--- config.mk ---
export PLATFORM = ihp-sg13g2
export DESIGN_NAME = step_ctrl
export DESIGN_NICKNAME = d
export VERILOG_FILES = /design/src/rtl/cpu_defs.sv /design/src/rtl/sync2.sv /design/src/rtl/step_ctrl.sv
export SDC_FILE = /design/constraint.sdc
export NUM_CORES = 1
export LEC_CHECK = 0
export ABC_AREA = 1
export BUFFER_PORTS_ARGS = -buffer_cell sg13g2_buf_2
export CORE_MARGIN = 18
export CORE_UTILIZATION = 44
export CTS_BUF_LIST = sg13g2_buf_4 sg13g2_buf_8 sg13g2_buf_16
export DETAILED_ROUTE_END_ITERATION = 6
export HOLD_SLACK_MARGIN = 0.05
export PLACE_DENSITY = 0.72
export SYNTH_ARGS = -nofsm -noshare
export SYNTH_HDL_FRONTEND = slang
export SYNTH_HIERARCHICAL = 1
export SYNTH_SLANG_ARGS = --single-unit
--- constraint.sdc ---
create_clock -name clk -period 2.85 [get_ports clk]
set_clock_uncertainty 0.2 [all_clocks]
set_input_delay 0.57 -clock clk [delete_from_list [all_inputs] [get_ports clk]]
set_output_delay 0.57 -clock clk [all_outputs]
set_load 0.02 [all_outputs]
--- src/rtl/cpu_defs.sv ---
// cpu_defs: shared CPU constants, step controller defaults and button FSM encoding.
package cpu_defs;
   localparam int WORD_SIZE = 8;
   localparam int unsigned DEF_DEBOUNCE_CYCLES = 16;
   localparam int unsigned DEF_AUTO_PERIOD = 50000000;
   typedef enum logic [1:0] {IDLE, PRESS_WAIT, PRESSED, RELEASE_WAIT} btn_state_t;
endpackage

--- src/rtl/sync2.sv ---
// sync2: two-flop synchroniser for one asynchronous input.
module sync2 (
   input  logic clk,
   input  logic rst,
   input  logic d,
   output logic q
);
   logic s1;
   always_ff @(posedge clk or posedge rst)
      if (rst) {q, s1} <= 2'b00;
      else {q, s1} <= {s1, d};
endmodule

--- src/rtl/step_ctrl.sv ---
// step_ctrl: debounced manual / free-running auto step pulse generator.
// Define STEP_COUNT_EN to build the stepCount pulse counter; otherwise stepCount is tied to 0.
module step_ctrl import cpu_defs::*; #(
   parameter int unsigned DEBOUNCE_CYCLES = DEF_DEBOUNCE_CYCLES,
   parameter int unsigned AUTO_PERIOD = DEF_AUTO_PERIOD
) (
   input  logic       clk,
   input  logic       rst,
   input  logic       isAuto,
   input  logic       nextStage,
   output logic       step,
   output logic       autoMode,
   output logic [7:0] stepCount
);
   localparam logic [15:0] DLAST = 16'(DEBOUNCE_CYCLES - 1);
   localparam logic [31:0] PLAST = 32'(AUTO_PERIOD - 1);
   logic auto_s, btn, press, step_nxt;
   logic [15:0] cnt, cnt_nxt;
   logic [31:0] presc;
   btn_state_t state, state_nxt;
   sync2 u_sync_auto (.clk(clk), .rst(rst), .d(isAuto), .q(auto_s));
   sync2 u_sync_btn (.clk(clk), .rst(rst), .d(nextStage), .q(btn));
   always_ff @(posedge clk or posedge rst)
      if (rst) begin
         state <= IDLE;
         cnt <= '0;
      end else begin
         state <= state_nxt;
         cnt <= cnt_nxt;
      end
   always_comb begin
      state_nxt = state;
      cnt_nxt = cnt;
      press = 1'b0;
      case (state)
         IDLE:
            if (btn) begin
               state_nxt = PRESS_WAIT;
               cnt_nxt = '0;
            end
         PRESS_WAIT:
            if (!btn) state_nxt = IDLE;
            else if (cnt == DLAST) begin
               state_nxt = PRESSED;
               press = 1'b1;
            end else cnt_nxt = cnt + 16'd1;
         PRESSED:
            if (!btn) begin
               state_nxt = RELEASE_WAIT;
               cnt_nxt = '0;
            end
         RELEASE_WAIT:
            if (btn) state_nxt = PRESSED;
            else if (cnt == DLAST) state_nxt = IDLE;
            else cnt_nxt = cnt + 16'd1;
         default: state_nxt = IDLE;
      endcase
   end
   // The mode register gates both sources, so a tick pending when it falls is dropped.
   assign step_nxt = (autoMode ? presc == PLAST : press) && !step;
   always_ff @(posedge clk or posedge rst)
      if (rst) begin
         autoMode <= 1'b0;
         presc <= '0;
         step <= 1'b0;
      end else begin
         autoMode <= auto_s;
         presc <= (!autoMode || presc == PLAST) ? '0 : presc + 32'd1;
         step <= step_nxt;
      end
`ifdef STEP_COUNT_EN
   logic [7:0] count;
   always_ff @(posedge clk or posedge rst)
      if (rst) count <= '0;
      else if (step) count <= count + 8'd1;
   assign stepCount = count;
`else
   assign stepCount = '0;
`endif
endmodule

==> results of run 1 <==
==> logic make-up after synthesis <==
family	after synthesis	share of synthesized area (%)
XOR/XNOR	2	0.6068
multiplexers	1	0.3792
other	1	0.1517
buffers and inverters	66	8.077
AO/OA/AOI/OAI	11	2.086
AND/OR/NAND/NOR	171	31.36
flip-flops	56	57.34
==> final timing paths <==
path / to / slack [ns] / cells past startpoint
min in group asynchronous: u_sync_btn/s1 / 0.35 / 2
max reg2reg: presc[28] / 0.73 / 10
min reg2reg: step / 0.06 / 1
max in group asynchronous: presc[12] / 1.34 / 5
min: step / 0.06 / 1
max: presc[28] / 0.73 / 10
==> cells in the mapped netlist <==
library cell | n | area share, %
nand2_2 | 2 | 0.46
nand4_1 | 9 | 2.0
inv_1 | 51 | 5.8
nand3_1 | 6 | 1.1
dfrbpq_1 | 56 | 57
xor2_1 | 1 | 0.30
or2_1 | 1 | 0.19
and2_1 | 1 | 0.19
nor2b_2 | 1 | 0.27
or3_1 | 1 | 0.27
and3_1 | 2 | 0.53
xnor2_1 | 1 | 0.30
buf_1 | 11 | 1.7
nand2b_1 | 1 | 0.19
nor2_2 | 1 | 0.23
tielo | 1 | 0.15
mux2_1 | 1 | 0.38
nor2_1 | 53 | 8.0
nand2_1 | 23 | 3.5
nor4_1 | 6 | 1.4
nor3_2 | 5 | 1.7
o21ai_1 | 5 | 0.95
inv_2 | 4 | 0.61
nand3b_1 | 1 | 0.27
nor2b_1 | 9 | 1.7
nor3_1 | 49 | 9.3
a21oi_1 | 6 | 1.1
==> metrics by stage <==
stage | setup WS, ns | util [%]
after floorplan | 0.9620 | -
after global placement | 0.8429 | 46.26
after detailed placement | 0.7320 | 46.26
after CTS | 0.7184 | 47.96
after global routing | 0.4812 | 47.96
final | 0.7271 | 47.96
==> report_power, final <==
part           total, mW  switching [mW]  internal (mW)
Sequential          1.11          0.0128           1.10
Clock              0.272           0.155          0.116
Combinational     0.0680          0.0449         0.0231
Total               1.45           0.213           1.24
==> state kept, by name, indices dropped and copies added (netlist names) <==
signal,cells
u_sync_btn/s1,1
step,1
presc,32
u_sync_auto/s1,1
autoMode,1
u_sync_auto/q,1
u_sync_btn/q,1
state,2
cnt,16
==> worst max-delay path, cell delays in order, from the launching register on <==
cell	delay (ns)
dfrbpq_1	0.21
nand3_1	0.16
nor3_2	0.15
nand4_1	0.20
nor3_2	0.16
nand4_1	0.33
nor2_2	0.20
nand2_2	0.11
nor2b_2	0.11
a21oi_1	0.10
nor3_2	0.07
==> routing by layer <==
metal | track usage [%] | wire, um
Metal2 | 11.46 | 3157
Metal5 | 0 | 0
Metal3 | 7.874 | 2936
Metal4 | 0 | 74
==> cell type report <==
cell class | instances | area (um^2)
flip-flops and latches | 56 | 2743
repair buffers | 21 | 188.7
tie cells | 8 | 58.06
clock buffers | 9 | 130.6
fillers | 624 | 5507
inverters | 55 | 306.6
multi-input cells | 185 | 1647
==> flow_metrics.env, run 1 <==
export IMPL_routabilityCongestion=0.5055
export IMPL_final_common_cell="dfrbpq_1"
export IMPL_dp_hpwl_mm=4.822
export IMPL_tns_ns=0
export IMPL_placed_cells=322
export IMPL_cts_resized=0
export IMPL_p_per_area_nw_per_um2=285.7
export IMPL_r2r_start="presc[0]"
export IMPL_netlist_instances=308
export IMPL_worstMarginPinSlew_ns=0.3409
export IMPL_end_kind="register"
export IMPL_grt_max_degree=9
export IMPL_critPathLaunch="presc[0]"
export IMPL_crit_type="reg2reg"
export IMPL_drive_above_1_share_pct=8.084
export IMPL_clkSinkCount=56
export IMPL_finalPower_mw=1.450
export IMPL_clk_pin_slew_ns=0.05
export IMPL_design_area_um2=5075
export IMPL_grt_first_pass_wirelength_mm=10.83
export IMPL_slew_headroom_pct=86.41
export IMPL_wl_per_cell_um=18.47
export IMPL_clk_latency_ns=0.23
export IMPL_ir_drop_uv=3370
export IMPL_cp_data_required_time_ns=2.76
export IMPL_first_pass_iters=4
export IMPL_max_freq_ghz=0.4711
export IMPL_worstSetupStartpointType="register"
export IMPL_ys_seq_area_share_pct=57.34
export IMPL_taps=0
export IMPL_setup_viol=0
export IMPL_rsz0062_at_grt="no"
export IMPL_synth_avg_cell_area_um2=15.53
export IMPL_ys_types=27
export IMPL_vias=1932
export IMPL_fin_nets=340
export IMPL_status="complete, no violations"
export IMPL_min_from="step"
export IMPL_syn2layout_area_growth_pct=6.068
export IMPL_ys_ff_latch=56
export IMPL_detail_route_antenna_nets=0
export IMPL_hold_viol_final=0
export IMPL_whs_ns=0.06448
export IMPL_diodes=0
export IMPL_root_buffer="buf_4"
export IMPL_antenna_found_initial=0
export IMPL_fanout_violations=0
export IMPL_cts_buffers=9
export IMPL_h_tree_depth=3
export IMPL_die_y_um=140.3
export IMPL_arrival_ns=2.03
export IMPL_grt_total_usage_pct=4.730
export IMPL_drc=0
export IMPL_clock_path_buffers=2
export IMPL_ios=14
export IMPL_fin_crit_ns=2.123
export IMPL_num_rows=27
export IMPL_start_util_pct=45.22
export IMPL_grt_ovfl_total=0
export IMPL_hold_buffers=3
export IMPL_grt_pass1_vias=2024
export IMPL_layout_common_cells="dfrbpq_1 (56), nor2_1 (53), inv_1 (51)"
export IMPL_fin_crit_sh_pct=74.49
export IMPL_syn_area_um2=4785
export IMPL_p_leak_nw=360.4
export IMPL_cap_violations=0
export IMPL_ys_warn_count=5
export IMPL_fin_cells=334
export IMPL_drt_iter0_drc=96
export IMPL_die_x_um=140.3
export IMPL_vias_per_cell=5.784
export IMPL_routed_wl_mm=6.169
export IMPL_worst_hold_path_type="reg2reg"
export IMPL_drv_slew=0
export IMPL_cts_tree="built"
export IMPL_place_area_um2=4895
export IMPL_crit_fanout=5
export IMPL_dieArea_um2=19680
export IMPL_cts_setup_buffers=0
export IMPL_portBuffers=5
export IMPL_core_um2=10580
(Power assumes the default switching activity.)
==> inputs of run 2 (changes only) <==
Settings changed: PLACE_DENSITY 0.72 to 0.74.
Clock period 2.85 ns to 1.9 ns, I/O delays scaled along.
==> run 2 against run 1 <==
Die area did not move. Sequential share of layout area fell by 2.5 points. Wire length grew 7.2%. Fmax rose by 19%. Via count increased by 3.5%. Clock power is 49% higher. Hold slack worse by 0.0013 ns. Non-clock buffer count increased by 21. Setup slack got worse by 0.61 ns. Register-to-register slack lost 0.61 ns. Global-route usage is essentially flat.
==> flow_metrics.env, run 2 (synthesis results as in run 1) <==
export IMPL_grt_total_usage_pct=4.720
export IMPL_diodes=0
export IMPL_drv_slew=0
export IMPL_switching_power_uw=323.3
export IMPL_final_common_cell="dfrbpq_1"
export IMPL_vias=1999
export IMPL_max_freq_ghz=0.5595
export IMPL_cts_buffers=9
export IMPL_min_from="step"
export IMPL_slew_headroom_pct=89.62
export IMPL_r2r_start="presc[1]"
export IMPL_hold_viol_final=0
export IMPL_rrSetupSlack_ns=0.11
export IMPL_top_register="presc"
export IMPL_fin_crit_ns=1.787
export IMPL_antenna_found_initial=0
export IMPL_grt_pass1_vias=1998
export IMPL_netSwitchingFraction_pct=14.78
export IMPL_fin_crit_sh_pct=94.07
export IMPL_grt_max_degree=9
export IMPL_largest_reg_flops=32
export IMPL_drt_iter0_drc=112
export IMPL_wl_per_cell_um=18.63
export IMPL_hold_end="step"
export IMPL_setup_viol=0
export IMPL_worstSetupStartpointType="register"
export IMPL_fanout_violations=0
export IMPL_whs_ns=0.06323
export IMPL_cp_common_cell="nor3_2"
export IMPL_drive_above_1_share_pct=12.68
export IMPL_grt_ovfl_total=0
export IMPL_design_area_um2=5331
export IMPL_clk_pin_slew_ns=0.05
export IMPL_slowest_delay_ns=0.20
export IMPL_taps=0
export IMPL_end_kind="register"
export IMPL_first_pass_iters=4
export IMPL_dp_hpwl_mm=4.944
export IMPL_p_leak_nw=345.8
export IMPL_core_um2=10580
export IMPL_routabilityCongestion=0.4759
export IMPL_fillCellCount=619
export IMPL_grt_first_pass_wirelength_mm=10.84
export IMPL_clkSinkCount=56
export IMPL_ios=14
export IMPL_fin_nets=361
export IMPL_drc=0
export IMPL_hold_depth=1
export IMPL_tns_ns=0
export IMPL_ff2ff_path_depth=11
export IMPL_routed_wl_mm=6.613
export IMPL_dieArea_um2=19680
export IMPL_vias_per_cell=5.631
export IMPL_combPwrFrac_pct=5.3
export IMPL_start_util_pct=45.22
export IMPL_layout_common_cells="dfrbpq_1 (54), inv_1 (51), nor2_1 (50)"
export IMPL_worst_path_max_delay_cell="dfrbpq_2"
export IMPL_place_area_um2=4944
export IMPL_p_per_area_nw_per_um2=410.4
export IMPL_postLayoutCoreUtil_pct=50.38
export IMPL_seq_power_share_pct=76.2
export IMPL_die_x_um=140.3
export IMPL_status="complete, no violations"
export IMPL_crit_fanout=5
export IMPL_worstMarginPinSlew_ns=0.2603
export IMPL_die_y_um=140.3
export IMPL_arrival_ns=1.70
export IMPL_cp_data_required_time_ns=1.81
export IMPL_reg_top3="presc: 32 flops, cnt: 16 flops, state: 2 flops"
export IMPL_crit_type="reg2reg"
export IMPL_clockPowerShare_pct=18.5
export IMPL_clk_latency_ns=0.23
export IMPL_h_tree_depth=3
export IMPL_rsz0062_at_grt="yes"
export IMPL_cp_top_family="simple AND/OR/NAND/NOR gates"
export IMPL_path_buf_inv=1
export IMPL_p_int_mw=1.864
export IMPL_rr_endpoint="presc[28]"
export IMPL_root_buffer="buf_4"
export IMPL_cts_tree="built"
export IMPL_clock_path_buffers=2
export IMPL_num_rows=27
export IMPL_crit_path_cell_trace="nand3_1 > nor3_2 > nand4_1 > nor3_2 > nand4_1 > buf_2 > nor2_2 > nand2_2 > nor2b_2 > a21oi_1 > nor3_2"
export IMPL_syn2layout_area_growth_pct=11.41
export IMPL_worst_hold_path_type="reg2reg"
export IMPL_detail_route_antenna_nets=0
export IMPL_cap_violations=0
export IMPL_seqCellArea_um2=2747
export IMPL_portBuffers=5
export IMPL_multi_input_area_um2=1706
export IMPL_ir_drop_uv=6007
==> run 2: worst reg2reg max path, stage by stage (launching register included) <==
cell	delay [ns]
dfrbpq_2	0.20
nand3_1	0.14
nor3_2	0.11
nand4_1	0.16
nor3_2	0.15
nand4_1	0.11
buf_2	0.13
nor2_2	0.11
nand2_2	0.10
nor2b_2	0.10
a21oi_1	0.09
nor3_2	0.07
==> run 2: worst max path at each step <==
stage / start / end / slack, ns / cells after the start
2_1_floorplan: presc[0] / presc[28] / 0.11 / 10
3_3_place_gp: presc[0] / presc[31] / 0.09 / 11
3_5_place_dp: presc[0] / presc[31] / 0.02 / 11
4_1_cts: presc[0] / presc[31] / 0.03 / 11
5_1_grt: presc[1] / presc[24] / -0.09 / 11
6_report: presc[1] / presc[28] / 0.11 / 11
==> run 2: what timing repair did <==
item,in CTS,in global routing
hold buffers,5,0
gates cloned,0,0
setup buffers,1,14
endpoints found under the setup margin,1,17
gates resized for setup,0,15
pin swaps,1,9
endpoints found under the hold margin,5,0
==> run 2: per-layer routing <==
metal	part of all wire (%)	global-route usage, %	wire [um]
Metal2	54	11.84	3561
Metal3	45	7.550	2964
Metal4	1.3	0	87
Metal5	0	0	0
==> run 2: power groups by stage <==
stage | Combinational, mW | Sequential (mW) | Clock (mW)
finish | 0.116 | 1.67 | 0.405
global route | 0.131 | 1.67 | 0.456
CTS | 0.111 | 1.67 | 0.416
detailed placement | 0.104 | 1.69 | 0
global placement | 0.100 | 1.69 | 0
floorplan | 0.0753 | 1.68 | 0
==> run 2: per-stage QoR <==
stage          worst slack [ns]  power (mW)  std cells
6_report                 0.1126       2.188        355
5_1_grt                -0.09393       2.256        355
4_1_cts                 0.02559       2.193        341
3_5_place_dp            0.01562       1.793        326
3_3_place_gp            0.08870       1.787        326
2_1_floorplan            0.1125       1.760        315
==> run 2: area by class of cell <==
type / count / area share, %
clock buffer: 9 / 2.451
inverter: 55 / 5.752
multi-input combinational: 185 / 31.99
sequential: 56 / 51.53
tie: 8 / 1.089
timing repair buffer: 42 / 7.182
==> inputs of run 3 (changes only) <==
Settings changed: CORE_UTILIZATION 44 to 25, CTS_CLUSTER_DIAMETER set to 200, PLACE_DENSITY 0.74 to 0.5.
==> run 3 against run 2 <==
Core utilization fell by 22 points. Wire length rose by 5.5%. Global-route usage fell by 1.4 points. Final cell count fell by 2.0%. Register-to-register slack barely moved. Clock power rose by 2%. Setup slack got worse by 0.0018 ns. Combinational power barely moved. Hold slack improved by 0.0065 ns. Critical endpoint is now presc[31].
==> flow_metrics.env, run 3 (synthesis results as in run 1) <==
export IMPL_status="complete, no violations"
export IMPL_num_rows=36
export IMPL_fin_cells=348
export IMPL_slew_headroom_pct=90.26
export IMPL_first_pass_iters=4
export IMPL_cp_top_family="simple AND/OR/NAND/NOR gates"
export IMPL_p_int_mw=1.864
export IMPL_fin_crit_sh_pct=94.17
export IMPL_reg_top3="presc: 32 flops, cnt: 16 flops, state: 2 flops"
export IMPL_clkSinkCount=56
export IMPL_grt_pass1_vias=2158
export IMPL_min_from="step"
export IMPL_worstMarginPinSlew_ns=0.2442
export IMPL_p_leak_nw=858.9
export IMPL_hold_end="step"
export IMPL_crit_path_cell_trace="nand3_1 > nor3_2 > nand4_1 > nor3_2 > nand4_1 > buf_2 > nor3_2 > nand4_1 > nand2_1 > nand2_1 > nor2b_1"
export IMPL_cp_num_cells=11
export IMPL_routed_wl_mm=6.976
export IMPL_taps=0
export IMPL_arrival_ns=1.71
export IMPL_root_buffer="buf_4"
export IMPL_vias_per_cell=5.675
export IMPL_drt_iter0_drc=79
export IMPL_top_register="presc"
export IMPL_setup_viol=0
export IMPL_final_common_cell="dfrbpq_1"
export IMPL_dp_hpwl_mm=5.116
export IMPL_fillCellCount=1269
export IMPL_path_buf_inv=1
export IMPL_syn2layout_area_growth_pct=10.16
export IMPL_fin_crit_ns=1.789
export IMPL_worst_hold_path_type="reg2reg"
export IMPL_worst_path_max_delay_cell="dfrbpq_2"
export IMPL_p_per_area_nw_per_um2=416.0
export IMPL_ir_drop_uv=4670
export IMPL_setup_ws_ns=0.1108
export IMPL_placed_cells=329
export IMPL_end_kind="register"
export IMPL_switching_power_uw=327.8
export IMPL_drc=0
export IMPL_routabilityCongestion=0.4710
export IMPL_antenna_found_initial=0
export IMPL_place_area_um2=4973
export IMPL_slowest_delay_ns=0.20
export IMPL_largest_reg_flops=32
export IMPL_cp_data_required_time_ns=1.82
export IMPL_ff2ff_path_depth=11
export IMPL_fanout_violations=0
export IMPL_netSwitchingFraction_pct=14.95
export IMPL_rrSetupSlack_ns=0.11
export IMPL_crit_type="reg2reg"
export IMPL_grt_first_pass_wirelength_mm=11.80
export IMPL_hold_depth=1
export IMPL_whs_ns=0.06975
export IMPL_finalPower_mw=2.193
export IMPL_drive_above_1_share_pct=12.36
export IMPL_ios=14
export IMPL_clk_pin_slew_ns=0.05
export IMPL_die_x_um=174.3
export IMPL_tns_ns=0
export IMPL_diodes=0
export IMPL_portBuffers=5
export IMPL_h_tree_depth=3
export IMPL_combPwrFrac_pct=5.3
export IMPL_seq_power_share_pct=75.9
export IMPL_detail_route_antenna_nets=0
export IMPL_core_um2=18750
export IMPL_grt_max_degree=9
export IMPL_crit_fanout=5
export IMPL_grt_total_usage_pct=3.313
export IMPL_clockPowerShare_pct=18.8
export IMPL_hold_viol_final=0
export IMPL_clock_path_buffers=2
export IMPL_grt_ovfl_total=0
export IMPL_rsz0062_at_grt="yes"
export IMPL_layout_common_cells="dfrbpq_1 (54), nor2_1 (51), inv_1 (51)"
export IMPL_r2r_start="presc[1]"
export IMPL_cts_tree="built"
export IMPL_worstSetupStartpointType="register"
export IMPL_postLayoutCoreUtil_pct=28.12
export IMPL_vias=1975
export IMPL_max_freq_ghz=0.5589
export IMPL_fin_nets=354
export IMPL_rr_endpoint="presc[31]"
export IMPL_critPathLaunch="presc[1]"
export IMPL_dieArea_um2=30390
export IMPL_start_util_pct=25.52
export IMPL_cap_violations=0
export IMPL_design_area_um2=5271
export IMPL_pre_cts_slack_ns=0.09913
export IMPL_wl_per_cell_um=20.05
export IMPL_cts_buffers=9
export IMPL_clk_latency_ns=0.24
export IMPL_drv_slew=0
export IMPL_die_y_um=174.3
-- run 3: cell count changes in the layout (fill, tap and decap cells not counted), sizes merged --
cell  delta
buf      -7
-- run 3: timing repair --
item,in CTS,in global routing
hold endpoints to repair,5,0
setup buffers,0,5
hold buffers,5,0
gates resized for setup,0,12
setup endpoints to repair,0,13
-- run 3: layer usage --
layer | track usage, % | wire length (um) | vias to the layer above | share of wire (%)
Metal2 | 8.143 | 3724 | 863 | 53
Metal1 | - | - | 1104 | -
Metal5 | 0 | 0 | - | 0
Metal4 | 0 | 51 | 0 | 0.73
Metal3 | 5.420 | 3200 | 8 | 46
-- run 3: worst max-delay path by stage --
stage,endpoint,slack (ns)
final,presc[31],0.11
after global routing,presc[31],-0.08
after CTS,presc[21],0.08
after detailed placement,presc[31],0.1
after global placement,presc[31],0.15
after floorplan,presc[28],0.11
-- run 3: layout make-up --
type / instances / area [um^2] / area share, %
flip-flops and latches: 56 / 2747 / 52.12
multi-input cells: 185 / 1691 / 32.08
repair buffers: 35 / 337.5 / 6.403
inverters: 55 / 306.6 / 5.818
clock buffers: 9 / 130.6 / 2.478
tie cells: 8 / 58.06 / 1.102
-- run 3: power by group through the flow --
| stage | clock (mW) | sequential [mW] | combinational (mW) |
|---|---|---|---|
| after floorplan | 0 | 1.68 | 0.0753 |
| after global placement | 0 | 1.69 | 0.105 |
| after detailed placement | 0 | 1.69 | 0.107 |
| after CTS | 0.435 | 1.66 | 0.113 |
| after global routing | 0.481 | 1.67 | 0.134 |
| final | 0.412 | 1.67 | 0.115 |
-- run 3: worst register-to-register path, stage delays in order (launching register included) --
cell and delay (ns):
dfrbpq_2 0.20, nand3_1 0.12, nor3_2 0.11, nand4_1 0.19
nor3_2 0.13, nand4_1 0.10, buf_2 0.13, nor3_2 0.16
nand4_1 0.17, nand2_1 0.06, nand2_1 0.06, nor2b_1 0.06
